$ cat src/rtl/alu_exec_stage.sv
// alu_exec_stage: CPU register file plus execute/write-back sequencer around alu8,
// including the two-pass ADD HL,rr (ADD low byte, ADC high byte).
module alu_exec_stage #(
  parameter logic [15:0] RST_AF = 16'h01B0,
  parameter logic [15:0] RST_BC = 16'h0013,
  parameter logic [15:0] RST_DE = 16'h00D8,
  parameter logic [15:0] RST_HL = 16'h014D
) (
  input  logic        clk,
  input  logic        rst,
  input  logic        start,
  input  logic        is16,
  input  logic [3:0]  op,
  input  logic [2:0]  src_sel,
  input  logic [1:0]  rr_sel,
  input  logic [7:0]  imm8,
  input  logic [15:0] sp_in,
  input  logic [3:0]  flag_mask,
  input  logic        ld_en,
  input  logic [2:0]  ld_sel,
  input  logic [7:0]  ld_data,
  output logic [7:0]  alu_a,
  output logic [7:0]  alu_b,
  output logic [3:0]  alu_opcode,
  output logic        alu_cin,
  input  logic [7:0]  alu_res,
  input  logic [7:0]  alu_flags,
  output logic        busy,
  output logic        done,
  output logic [7:0]  reg_a,
  output logic [7:0]  reg_f,
  output logic [15:0] hl
);
  typedef enum logic [1:0] {IDLE, EXEC8, ADD16_LO, ADD16_HI} state_t;
  localparam logic [3:0] OP_ADD = 4'd0;
  localparam logic [3:0] OP_ADC = 4'd1;
  localparam logic [3:0] OP_CP  = 4'd4;
  localparam logic [2:0] SEL_F  = 3'd6;
  localparam logic [2:0] SEL_IMM = 3'd6;
  // register file indexed by the ld_sel encoding: B,C,D,E,H,L,F,A
  state_t      state_q, state_d;
  logic [7:0]  r_q [8];
  logic [7:0]  r_d [8];
  logic [3:0]  op_q, op_d, mask_q, mask_d;
  logic [2:0]  src_q, src_d;
  logic [7:0]  imm_q, imm_d;
  logic [15:0] rr_q, rr_d;
  logic        cy_q, cy_d, done_q, done_d;
  logic [7:0]  opnd;
  logic [15:0] rr_val;
  logic        unused_flags;
  assign unused_flags = ^alu_flags[3:0];
  assign opnd = src_q == SEL_IMM ? imm_q : r_q[src_q];
  // the 16-bit operand is snapshotted at start so ADD HL,HL sees the pre-write L
  assign rr_val = rr_sel == 2'd0 ? {r_q[0], r_q[1]} :
                  rr_sel == 2'd1 ? {r_q[2], r_q[3]} :
                  rr_sel == 2'd2 ? {r_q[4], r_q[5]} : sp_in;
  assign busy  = state_q != IDLE;
  assign done  = done_q;
  assign reg_a = r_q[7];
  assign reg_f = r_q[6];
  assign hl    = {r_q[4], r_q[5]};
  always_comb begin
    state_d    = state_q;
    r_d        = r_q;
    op_d       = op_q;
    mask_d     = mask_q;
    src_d      = src_q;
    imm_d      = imm_q;
    rr_d       = rr_q;
    cy_d       = cy_q;
    done_d     = 1'b0;
    alu_a      = '0;
    alu_b      = '0;
    alu_opcode = '0;
    alu_cin    = 1'b0;
    case (state_q)
      IDLE: begin
        if (start) begin
          op_d    = op;
          src_d   = src_sel;
          imm_d   = imm8;
          mask_d  = flag_mask;
          rr_d    = rr_val;
          state_d = is16 ? ADD16_LO : EXEC8;
        end else if (ld_en) begin
          r_d[ld_sel] = ld_sel == SEL_F ? {ld_data[7:4], 4'h0} : ld_data;
        end
      end
      EXEC8: begin
        alu_a      = r_q[7];
        alu_b      = opnd;
        alu_opcode = op_q;
        alu_cin    = r_q[6][4];
        r_d[7]     = op_q == OP_CP ? r_q[7] : alu_res;
        r_d[6]     = {(mask_q & alu_flags[7:4]) | (~mask_q & r_q[6][7:4]), 4'h0};
        state_d    = IDLE;
        done_d     = 1'b1;
      end
      ADD16_LO: begin
        alu_a      = r_q[5];
        alu_b      = rr_q[7:0];
        alu_opcode = OP_ADD;
        r_d[5]     = alu_res;
        cy_d       = alu_flags[4];
        state_d    = ADD16_HI;
      end
      default: begin
        alu_a      = r_q[4];
        alu_b      = rr_q[15:8];
        alu_opcode = OP_ADC;
        alu_cin    = cy_q;
        r_d[4]     = alu_res;
        r_d[6]     = {r_q[6][7], 1'b0, alu_flags[5], alu_flags[4], 4'h0};
        state_d    = IDLE;
        done_d     = 1'b1;
      end
    endcase
  end
  always_ff @(posedge clk or posedge rst) begin
    if (rst) begin
      state_q <= IDLE;
      r_q[0]  <= RST_BC[15:8];
      r_q[1]  <= RST_BC[7:0];
      r_q[2]  <= RST_DE[15:8];
      r_q[3]  <= RST_DE[7:0];
      r_q[4]  <= RST_HL[15:8];
      r_q[5]  <= RST_HL[7:0];
      r_q[6]  <= RST_AF[7:0];
      r_q[7]  <= RST_AF[15:8];
      op_q    <= '0;
      mask_q  <= '0;
      src_q   <= '0;
      imm_q   <= '0;
      rr_q    <= '0;
      cy_q    <= 1'b0;
      done_q  <= 1'b0;
    end else begin
      state_q <= state_d;
      r_q     <= r_d;
      op_q    <= op_d;
      mask_q  <= mask_d;
      src_q   <= src_d;
      imm_q   <= imm_d;
      rr_q    <= rr_d;
      cy_q    <= cy_d;
      done_q  <= done_d;
    end
  end
endmodule

$ cat config.mk
export PLATFORM = asap7
export DESIGN_NAME = alu_exec_stage
export DESIGN_NICKNAME = d
export VERILOG_FILES = /design/src/rtl/alu_exec_stage.sv
export SDC_FILE = /design/constraint.sdc
export NUM_CORES = 1
export LEC_CHECK = 0
export BUFFER_PORTS_ARGS = -buffer_cell BUFx3_ASAP7_75t_R
export CORE_AREA = 1 1 20.5 20.7
export CORNER = TC
export DETAILED_ROUTE_END_ITERATION = 8
export DIE_AREA = 0 0 21.5 21.7
export PLACE_DENSITY = 0.47
export SYNTH_ARGS = -nofsm -noshare
export SYNTH_HDL_FRONTEND = slang
export SYNTH_SLANG_ARGS = --single-unit
$ cat constraint.sdc
# times in ps, capacitances in fF
create_clock -name clk -period 540 [get_ports clk]
set_input_delay 27 -clock clk [delete_from_list [all_inputs] [get_ports clk]]
set_output_delay 27 -clock clk [all_outputs]
set_load 0.5 [all_outputs]
After elaboration in Yosys (flattened, before gate mapping)
Index checks and enable logic that the tools add are counted.
{ "word_totals": {"reg_bits": 103, "latchBits": 0, "mem_bits_rw": 0, "romBits": 0, "out_inout_bits": 55, "wordCells": 81, "n_memories": 0} }
{ "op_classes": {"add_sub_neg": 0, "mul": 0, "div": 0, "n_lt_le_gt_ge": 3, "n_eq_ne": 11, "n_shift": 0, "mux": 26, "bitwise_logic": 9, "n_reduce_logical": 15} }
{ "op_table": {"columns": ["operator", "count"], "rows": [
  ["8-bit one-hot mux with 3 select lines", 3],
  ["64-bit bitwise mux", 1],
  ["32-bit 2-to-1 mux", 2],
  ["16-bit 2-to-1 mux", 3],
  ["8-bit one-hot mux with 2 select lines", 3],
  ["8-bit 2-to-1 mux", 5],
  ["8-bit binary-select mux with 3-bit select", 1],
  ["8-bit demux with 3-bit select", 1],
  ["3-bit AND reduction", 4],
  ["4-bit bitwise AND", 2],
  ["4-bit greater-or-equal comparator, second input constant", 2],
  ["2-bit != test, second input constant", 4],
  ["3-bit inverter with 4-bit output", 2],
  ["4-bit one-hot mux with 2 select lines", 1],
  ["4-bit AND reduction", 2],
  ["3-bit equality test, second input constant", 2],
  ["2-bit nonzero test", 3],
  ["2-bit by 1-bit equality test with 1-bit output, second input constant", 2],
  ["2-bit equality test, second input constant", 2],
  ["4-bit by 3-bit equality test with 1-bit output, second input constant", 1],
  ["2-bit zero test", 2],
  ["4-bit by 1-bit less-than comparator with 1-bit output, second input constant", 1],
  ["2-bit 2-to-1 mux", 2],
  ["4-bit 2-to-1 mux", 1],
  ["other kinds (9)", 12]
]} }

Longest topological paths before layout
Gate-level depths: netlist (run 1).
{ "logic_depth": {"word_depth": 9, "ltp_mapped": 9, "ltp_nobuf": 6} }

Worst setup path before layout (run 1)
Ideal clock, no wire load.
{ "synth_path": {"path_kind": "reg2reg", "start": "register state_q[1]", "end": "register r_q[39] (netlist bit)", "setup_time_ps": 18.8, "arrival_ps": 262.1, "t_required_ps": 521.2, "slack_ps": 259.1, "path_stages_with_launch": 9, "cell_sequence": "DFFASRHQNx1 AND2x4 INVx3 OR4x1 OR3x1 BUFx6f BUFx12f NAND2x1 OA21x2"} }
{ "synth_between": {"elab_chain_len": 2} }
{ "synth_rtl": {"columns": ["element", "line_no", "source"], "rows": [
  ["start, declared", "41", "state_t state_q, state_d;"],
  ["start signal, assigned", "139", "state_q <= state_d;"],
  ["2-bit zero test", "77", "case (state_q)"],
  ["3-bit AND reduction (no source line)", null, null],
  ["end signal, assigned", "140", "r_q <= r_d;"],
  ["end, declared", "42", "logic [7:0] r_q [8];"]
]} }
Every way passes these cells.
A chain may end at the register's enable or synchronous reset.

Final worst setup path (run 1)
{ "layout_path": {"start": "register src_q[0]", "end": "output port alu_b[3]"} }
{ "layout_between": {"elab_chain_len": 6, "elab_cells_between_ends": 7, "cone_classes": "eq/ne (1); mux (5); bitwise (1)"} }
{ "layout_rtl": {"columns": ["element", "line_no", "source"], "rows": [
  ["start, declared", "45", "logic [2:0] src_q, src_d;"],
  ["start signal, assigned", "143", "src_q <= src_d;"],
  ["3-bit inverter with 4-bit output (not written as such)", "53", "assign opnd = src_q == SEL_IMM ? imm_q : r_q[src_q];"],
  ["8-bit binary-select mux with 3-bit select", "53", null],
  ["8-bit 2-to-1 mux (not written as such) (2 in a row)", "53", null],
  ["8-bit 2-to-1 mux *", "53", null],
  ["8-bit one-hot mux with 3 select lines *", "77", null],
  ["end, declared", "23", "output logic [7:0] alu_b,"]
]} }
Mark *: on every way between the ends. The rest lies on a longest branch, timed or not. The select of a mux whose other input is x is not followed.

==> impl_metrics.csv, run 1 <==
group,metric,value,unit
status,outcome,"finished clean",
cts,insertion_delay,70,ps
route,vias,7700,
timing,tightestPinTransition,204,ps
global_routing,grt_use_total,7.42,%
timing,setup_slack,70.3,ps
synth,synthArstFlopShare,100,%
timing,min_period_over_period,87.0,%
timing,finalHoldViolations,0,
power_and_ir_drop,powerDensity,11800,mW/mm^2
timing,layout_min_cycle_time,470,ps
finish,area_delta_synth_final,22.2,%
cts,cts_buffers,9,
setup_path,critPathMaxFanout,41,
timing,holdWs,7.13,ps
setup_path,cp-start-kind,"register",
cts,cts_tree,"built",
route,drtIter0Drc,179,
hold_path,hold-path-cell-count,4,
timing,setup_viol,0,
synth,synthCells,694,
setup_path,worstSetupPathType,"register to output pin",
synth,yosysWarnings,1,
power_and_ir_drop,power_leakage,81.6,nW
cts,cts_sinks,103,
die,core_area,378,um^2
die,chipHeight,21.7,um
place,io_buffers,119,
timing,slew_headroom,36.2,%
cts,htree_levels,3,
synth,ys_seq_area_share,41.6,%
route,routed_via_density,7.14,
timing,tns,0,ps
finish,diodes,0,
timing,rsz0062_at_grt,"no",
cts,cts.path.max_buffers,2,
timing,drv_slew,0,
route,drt-total-wl,2.91,mm
global_routing,first_global_vias,6798,
setup_path,reg2reg_depth,6,
cts,clkTransAtPathRegs,33,ps
die,io_pins,124,
synth,synth_ff_type,"DFFASRHQNx1",
route,wl_per_cell,2.70,um
hold_path,holdCritPathClass,"input port to register",
route,postRouteAntennaNets,0,
place,dp_hpwl,2.18,mm
synth,syn_avg_cell_area,0.135,um^2
cts,root_buffer,"BUFx4",
route,top_layer_used,"M5",
timing,max_clock_freq,2.13,GHz
run,drv_cap,0,
route,m2_length,1.25,mm
synth,ys_ff_latch,103,
finish,layout.nets,998,
die,num_rows,72,
synth,synth_top_area_share,41.6,%
synth,ys_types,32,
synth,synthTopCellsByArea,"DFFASRHQNx1 42%, NAND2x1 8.6%, OA21x2 8.4%",
cts,postCtsSetupBuffers,0,
synth,yosys.area.top_type,"DFFASRHQNx1",
finish,fillCellCount,1878,
setup_path,cp-end-kind,"output pin",
route,wl_m3,1.38,mm
global_routing,overflow,0,
setup_path,cp.required,513,ps
route,route.detailed.drc,0,
place,place_congestion,0.557,
synth,syn_area,93.8,um^2
finish,layout-drive-gt1-share,42.7,%
global_routing,grt_max_degree,50,
place,pre_cts_ws,142,ps
die,initial_core_util,24.8,%
die,die_x,21.5,um
finish,final_area,115,um^2
timing,fin_skew,5.89,ps
global_routing,grt_pass1_wl,4.20,mm
power_and_ir_drop,irDropWorstVdd,3.15,mV
route,drtPass1Iterations,4,
setup_path,worstPathArrival,443,ps
die,dieArea,467,um^2
place,place_area,107,um^2
route,route.m4.wl,196,um
[worst paths after layout]
path / from / endpoint / slack, ps
hold / removal: imm8[4] / imm_q[4]$_DFFE_PP0P_ / 7
min in group asynchronous: rst / cy_q$_DFFE_PP0P_ / 13
setup / recovery: src_q[0]$_DFFE_PP0P_ / alu_b[3] / 70
hold reg to reg: rr_q[0]$_DFFE_PP0P_ / rr_q[0]$_DFFE_PP0P_ / 54
max in group asynchronous: rst / reg_a[0]$_DFFE_PP1P_ / 408
setup reg to reg: state_q[0]$_DFFE_PP0P_ / reg_a[2]$_DFFE_PP0P_ / 133
[report_power, final]
group | internal, mW | switching [mW]
logic | 0.394 | 0.335
registers | 0.378 | 0.114
clock network | 0.0439 | 0.0881
total | 0.815 | 0.537
[through the flow]
step | cells | power (mW) | util, %
floorplan | 796 | 1.05 | -
global placement | 986 | 1.21 | 28.3
detailed placement | 986 | 1.22 | 28.3
CTS | 1074 | 1.36 | 30.3
global route | 1078 | 1.41 | 30.3
finish | 1078 | 1.35 | 30.3
[repair_timing]
item	4_1_cts	5_1_grt
hold buffers	72	4
resized for setup	0	0
hold endpoints to repair	93	8
[layout make-up]
| class | count | area, um^2 | area share (%) |
|---|---|---|---|
| flip-flops and latches | 103 | 39.0 | 34.1 |
| tie cells | 103 | 4.51 | 3.93 |
| clock buffers | 10 | 1.09 | 0.954 |
| well taps | 144 | 4.20 | 3.66 |
| clock inverters | 6 | 1.05 | 0.916 |
| multi-input cells | 445 | 45.2 | 39.4 |
| inverters | 64 | 2.86 | 2.49 |
| repair buffers | 203 | 16.7 | 14.6 |
[flip-flops by register name (all words and copies together) (netlist names)]
signal	flops
cy_q	1
done	1
hl	16
imm_q	8
mask_q	4
op_q	4
r_q	32
reg_a	8
reg_f	8
rr_q	16
src_q	3
state_q	2
[critical path, cell delays in order (launching register included)]
cell         delay (ps)
DFFASRHQNx1          60
BUFx3                50
INVx1               111
AO21x1               48
AO221x1              35
OAI22x1              18
BUFx3                25
[Yosys cell counts (2+ instances only)]
library cell and count:
AO32x1 24, AO33x2 2, OR2x2 6, AND5x1 2
OAI21x1 2, BUFx3 4, AOI21x1 17, OR3x1 3
AO221x1 8, AO31x2 2, INVx1 63, OA211x2 41
OA21x2 77, AO21x1 64, NAND2x1 92, BUFx6f 5
BUFx2 70, OAI22x1 8, AND3x1 3, BUFx12f 2
AO22x1 23, AND2x2 48, DFFASRHQNx1 103, OR5x1 3
NOR2x1 15
[cells by family after synthesis]
group                  count (synthesis)  synth area share (%)
AO/OA/AOI/OAI                        269                  31.5
AND/OR/NAND/NOR                      176                  16.7
buffers and inverters                145                  10.2
flip-flops                           103                  41.6
other                                  1                0.0466
[per-layer routing]
| layer | global-route usage [%] | up-vias |
|---|---|---|
| M7 | 0 | - |
| M3 | 14.4 | 425 |
| M4 | 1.79 | 92 |
| M1 | - | 2747 |
| M2 | 18.2 | 4436 |
| M6 | 0 | 0 |
| M5 | 1.89 | 0 |
[cell usage in the layout, fill, tap and decap left out, types with 3 or more instances in the layout]
master and instances:
OA211x2 41, AO21x1 64, OR3x1 3, OR5x1 3, NAND2x1 92, BUFx3 126, INVx1 62, AND2x2 48
OA21x2 77, OAI22x1 8, TIEHIx1 103, DFFASRHQNx1 103, NOR2x1 15, BUFx2 76, AO221x1 8, AND3x1 3
OR2x2 6, AO22x1 23, AO32x1 24, INVx3 4, BUFx4 9, AOI21x1 17
No activity file was read; power rests on OpenSTA's default activity.
==> run 2, diff against run 1 <==
--- a/config.mk
+++ b/config.mk
@@ -5,7 +5,7 @@
 export SDC_FILE = /design/constraint.sdc
 export NUM_CORES = 1
 export LEC_CHECK = 0
-export BUFFER_PORTS_ARGS = -buffer_cell BUFx3_ASAP7_75t_R
+export BUFFER_PORTS_ARGS = -buffer_cell BUFx4_ASAP7_75t_R
 export CORE_AREA = 1 1 20.5 20.7
 export CORNER = TC
 export DETAILED_ROUTE_END_ITERATION = 8
==> run 2 against run 1 <==
Effect of this change:
- via count decreased by 2.5%
- critical path depth decreased by 1
- cell count decreased by 1.9%
- critical path type unchanged
==> impl_metrics.csv, run 2 (synthesis results as in run 1) <==
group,metric,value,unit
cts,cts_buffers,9,
hold_path,hold-path-cell-count,3,
route,drt-total-wl,2.90,mm
place,place_congestion,0.574,
setup_path,reg2reg_depth,5,
route,route.detailed.drc,0,
timing,tns,0,ps
global_routing,grt_use_total,7.46,%
cts,cts.repair.resized,0,
setup_path,cp-start-kind,"register",
die,chipHeight,21.7,um
place,place_area,109,um^2
finish,final_area,115,um^2
cts,htree_levels,3,
die,dieArea,467,um^2
cts,cts_sinks,103,
die,num_rows,72,
finish,regMostFlops,"r_q",
finish,diodes,0,
die,io_pins,124,
setup_path,worstPathArrival,422,ps
global_routing,grt_pass1_wl,4.19,mm
timing,slew_headroom,33.4,%
setup_path,cp.required,513,ps
timing,fin_skew,5.58,ps
setup_path,crit_path_top_delay_cell,"DFFASRHQNx1",
setup_path,path_buf_inv,2,
power_and_ir_drop,power_leakage,82.5,nW
power_and_ir_drop,swShare,38.8,%
cts,postCtsSetupBuffers,0,
place,dp_hpwl,2.18,mm
route,drtIter0Drc,246,
cts,hold_buffers,49,
place,io_buffers,119,
timing,layout_min_cycle_time,449,ps
route,route.m4.wl,192,um
setup_path,critPathMaxStageDelay,97,ps
timing,max_clock_freq,2.23,GHz
cts,clkTransAtPathRegs,33,ps
finish,layout-drive-gt1-share,41.4,%
die,die_x,21.5,um
route,m2_length,1.24,mm
route,vias,7508,
timing,finalHoldViolations,0,
finish,fin_util,30.4,%
timing,min_period_over_period,83.2,%
setup_path,critPathMaxFanout,17,
power_and_ir_drop,p_switching,0.529,mW
setup_path,worstSetupPathType,"register to output pin",
power_and_ir_drop,internal_power,0.836,mW
die,initial_core_util,24.8,%
power_and_ir_drop,seqPwrFrac,36.2,%
setup_path,cp-end-kind,"output pin",
status,outcome,"finished clean",
global_routing,grt_max_degree,55,
setup_path,crit_family,"buffers and inverters",
cts,cts.path.max_buffers,2,
power_and_ir_drop,powerDensity,11900,mW/mm^2
power_and_ir_drop,comb_power_share,53.9,%
cts,insertion_delay,70,ps
cts,cts_tree,"built",
route,routed_via_density,7.10,
timing,tightestPinTransition,213,ps
timing,rsz0062_at_grt,"no",
cts,root_buffer,"BUFx4",
route,postRouteAntennaNets,0,
route,drtPass1Iterations,4,
die,core_area,378,um^2
global_routing,overflow,0,
power_and_ir_drop,power,1.37,mW
power_and_ir_drop,power.share.clock,9.9,%
setup_path,path_cells,"INVx1 -> NAND2x1 -> AO221x1 -> OAI22x1 -> BUFx4",
hold_path,holdCritPathClass,"input port to register",
finish,largest_reg_flops,32,
finish,area_delta_synth_final,22.3,%
timing,setup_slack,90.7,ps
timing,drv_slew,0,
timing,setup_viol,0,
setup_path,cp.depth,5,
global_routing,first_global_vias,6660,
finish,layout.nets,978,
finish,final_common_cell,"BUFx4",
place,pre_cts_ws,154,ps
route,wl_per_cell,2.74,um
run,drv_cap,0,
route,wl_m3,1.37,mm
power_and_ir_drop,irDropWorstVdd,2.80,mV
finish,final_cell_mix,"128 x BUFx4, 103 x DFFASRHQNx1, 103 x TIEHIx1, 92 x NAND2x1, 77 x OA21x2",
==> run 2: power by group through the flow <==
stage | Combinational, mW | Sequential (mW) | Clock, mW
2_1_floorplan | 0.579 | 0.470 | 0
3_3_place_gp | 0.728 | 0.504 | 0
3_5_place_dp | 0.731 | 0.502 | 0
4_1_cts | 0.739 | 0.494 | 0.138
5_1_grt | 0.775 | 0.503 | 0.144
6_report | 0.736 | 0.495 | 0.135
==> run 2: final cells by class <==
type | count | area, um^2
clock buffer | 11 | 1.33
clock inverter | 4 | 0.642
fill | 1873 | 263
inverter | 64 | 2.86
multi-input combinational | 445 | 45.2
sequential | 103 | 39.0
tap | 144 | 4.20
tie | 103 | 4.51
timing repair buffer | 183 | 17.0
==> run 2: path summary, 6_finish.rpt <==
kind / end / start / slack, ps
min in group asynchronous: cy_q$_DFFE_PP0P_ / rst / 13
max in group asynchronous: reg_f[5]$_DFFE_PP1P_ / rst / 376
worst min register to register: rr_q[8]$_DFFE_PP0P_ / rr_q[8]$_DFFE_PP0P_ / 55
worst max register to register: reg_a[1]$_DFFE_PP0P_ / state_q[0]$_DFFE_PP0P_ / 138
worst max-delay path: alu_b[0] / state_q[0]$_DFFE_PP0P_ / 91
worst min-delay path: hl[8]$_DFFE_PP1P_ / ld_data[0] / 4
==> run 2: layer usage <==
metal / GRT usage [%] / vias to the layer above / part of all wire (%)
M7: 0 / - / 0
M6: 0 / 0 / 0
M5: 2.14 / 0 / 3.3
M4: 1.84 / 100 / 6.6
M3: 14.2 / 391 / 47
M2: 18.3 / 4311 / 43
M1: - / 2706 / -
==> run 2: worst register-to-register path: stages, from the launching register on <==
cell         delay (ps)
DFFASRHQNx1          96
INVx1                74
NAND2x1              85
AND4x1               61
AO32x1               43
OA21x2               25
==> run 2: per-stage QoR <==
step                hold slack, ps  cells
floorplan                     37.7    796
global placement              56.4    986
detailed placement            57.0    986
CTS                          0.122   1050
global route                0.0847   1057
finish                        3.72   1057
==> run 3, diff against run 2 <==
==> constraint.sdc (replaced) <==
# times in ps, capacitances in fF
create_clock -name clk -period 455 [get_ports clk]
set_input_delay 22.75 -clock clk [delete_from_list [all_inputs] [get_ports clk]]
set_output_delay 22.75 -clock clk [all_outputs]
set_load 0.5 [all_outputs]
==> run 3 against run 2 <==
Effect of this change:
- critical path depth stayed put
- power increased by 19%
- clock skew rose by 0.60 ps
- critical path type unchanged
- hold slack gained 1.3 ps
- global-route usage barely moved
- combinational power is 19% higher
- design area is 0.93% higher
- highest routed layer unchanged
- worst setup slack got worse by 37 ps
- clock-buffer cell count is 1 lower
- cell count grew 1.1%
==> impl_metrics.csv, run 3 (synthesis results as in run 1) <==
group,metric,value,unit
power_and_ir_drop,comb_power_share,54.1,%
finish,regArea,39.0,um^2
finish,fin_util,30.6,%
cts,clkTransAtPathRegs,34,ps
timing,tightestPinTransition,195,ps
setup_path,worstSetupPathType,"register to output pin",
finish,fillCellCount,1870,
status,outcome,"finished clean",
timing,finalHoldViolations,0,
timing,fin_skew,6.18,ps
timing,drv_slew,0,
timing,slew_headroom,39.1,%
finish,diodes,0,
setup_path,cp-end-kind,"output pin",
run,drv_cap,0,
cts,cts_sinks,103,
cts,cts_buffers,9,
cts,cts.path.max_buffers,2,
timing,holdWs,4.97,ps
finish,largest_reg_flops,32,
setup_path,cp-start-kind,"register",
die,core_area,378,um^2
global_routing,first_global_vias,6855,
cts,insertion_delay,70,ps
finish,regMostFlops,"r_q",
finish,multi_input_comb_area,45.2,um^2
route,drtPass1Iterations,4,
power_and_ir_drop,p_switching,0.634,mW
route,drt-total-wl,2.90,mm
timing,max_clock_freq,2.49,GHz
route,route.detailed.drc,0,
die,chipHeight,21.7,um
route,vias,7611,
finish,layout-drive-gt1-share,42.2,%
timing,setup_viol,0,
power_and_ir_drop,irDropWorstVdd,2.89,mV
timing,tns,0,ps
cts,cts.repair.resized,0,
cts,htree_levels,3,
die,die_x,21.5,um
route,postRouteAntennaNets,0,
global_routing,grt_pass1_wl,4.24,mm
setup_path,regToRegSetupSlack,80,ps
route,drtIter0Drc,200,
setup_path,crit_path_top_delay_cell,"DFFASRHQNx1",
place,io_buffers,119,
finish,final_area,116,um^2
die,dieArea,467,um^2
power_and_ir_drop,powerDensity,14000,mW/mm^2
global_routing,overflow,0,
place,dp_hpwl,2.18,mm
die,io_pins,124,
setup_path,worstPathArrival,378,ps
setup_path,path_cells,"INVx1 -> BUFx3 -> OA211x2 -> AO21x1 -> BUFx4",
hold_path,holdCritPathClass,"input port to register",
power_and_ir_drop,swShare,39.1,%
power_and_ir_drop,power_leakage,83.4,nW
timing,rsz0062_at_grt,"no",
setup_path,cp.required,432,ps
power_and_ir_drop,power.share.clock,9.5,%
die,num_rows,72,
global_routing,grt_use_total,7.47,%
route,wl_per_cell,2.71,um
setup_path,critPathMaxFanout,12,
setup_path,critPathMaxStageDelay,102,ps
timing,min_period_over_period,88.1,%
power_and_ir_drop,internal_power,0.987,mW
die,initial_core_util,24.8,%
finish,final_cell_mix,"128 x BUFx4, 103 x DFFASRHQNx1, 103 x TIEHIx1, 92 x NAND2x1, 77 x OA21x2",
power_and_ir_drop,seqPwrFrac,36.4,%
cts,root_buffer,"BUFx4",
route,routed_via_density,7.12,
global_routing,grt_max_degree,53,
finish,final_common_cell,"BUFx4",
place,place_area,109,um^2
cts,cts_tree,"built",
finish,layout.nets,989,
power_and_ir_drop,power,1.62,mW
timing,layout_min_cycle_time,401,ps
finish,area_delta_synth_final,23.5,%
place,place_congestion,0.571,
[run 3: changes by cell type in the layout (fill, tap and decap cells not counted)]
cell | previous run | this run
BUFx2 | 56 | 65
INVx6 | 2 | 1
CKINVDCx6p67 | 0 | 1
BUFx8 | 0 | 1
INVx4 | 1 | 3
BUFx10 | 2 | 0
BUFx6f | 1 | 2
BUFx3 | 7 | 8
[run 3: worst paths after layout]
| check | startpoint | endpoint | cells after the start |
|---|---|---|---|
| setup / recovery | state_q[1]$_DFFE_PP0P_ | alu_a[4] | 5 |
| hold / removal | ld_en | reg_f[7]$_DFFE_PP1P_ | 3 |
| setup reg to reg | state_q[1]$_DFFE_PP0P_ | r_q[37]$_DFFE_PP0P_ | 6 |
| hold reg to reg | rr_q[11]$_DFFE_PP0P_ | rr_q[11]$_DFFE_PP0P_ | 1 |
| max in group asynchronous | rst | imm_q[5]$_DFFE_PP0P_ | 4 |
| min in group asynchronous | rst | hl[5]$_DFFE_PP0P_ | 3 |
[run 3: stage by stage]
| step | worst slack, ps | std cells |
|---|---|---|
| 5_1_grt | 44.2 | 1069 |
| 2_1_floorplan | 13.7 | 796 |
| 6_report | 54.1 | 1069 |
| 4_1_cts | 54.1 | 1064 |
| 3_3_place_gp | 95.1 | 988 |
| 3_5_place_dp | 92.5 | 988 |
[run 3: power groups by stage]
stage | Sequential [mW] | Combinational, mW | Clock, mW
after CTS | 0.590 | 0.880 | 0.159
after global routing | 0.600 | 0.922 | 0.166
after detailed placement | 0.599 | 0.865 | 0
after floorplan | 0.558 | 0.688 | 0
final | 0.590 | 0.877 | 0.155
after global placement | 0.600 | 0.862 | 0
[run 3: routing by layer]
| metal | wire [um] | track usage [%] | up-vias | part of all wire [%] |
|---|---|---|---|---|
| M2 | 1240 | 18.3 | 4339 | 43 |
| M5 | 97 | 2.11 | 0 | 3.3 |
| M7 | 0 | 0 | - | 0 |
| M6 | 0 | 0 | 0 | 0 |
| M3 | 1360 | 14.5 | 448 | 47 |
| M4 | 200 | 1.64 | 95 | 6.9 |
| M1 | - | - | 2729 | - |
[run 3: what timing repair did]
item | 4_1_cts | 5_1_grt
hold endpoints to repair | 64 | 5
hold buffers | 60 | 5
setup buffers | 0 | 0
[run 3: area by class of cell]
type / count / share of cell area [%]
clock inverters: 6 / 0.907
multi-input cells: 445 / 39.0
clock buffers: 10 / 0.944
inverters: 64 / 2.47
well taps: 144 / 3.63
tie cells: 103 / 3.89
repair buffers: 194 / 15.4
flip-flops and latches: 103 / 33.7
[run 3: worst max-delay path, delay by kind of cell (launching register included)]
family	cells	cell delay, ps
flops	1	102
compound gates	2	70
buf+inv	3	130
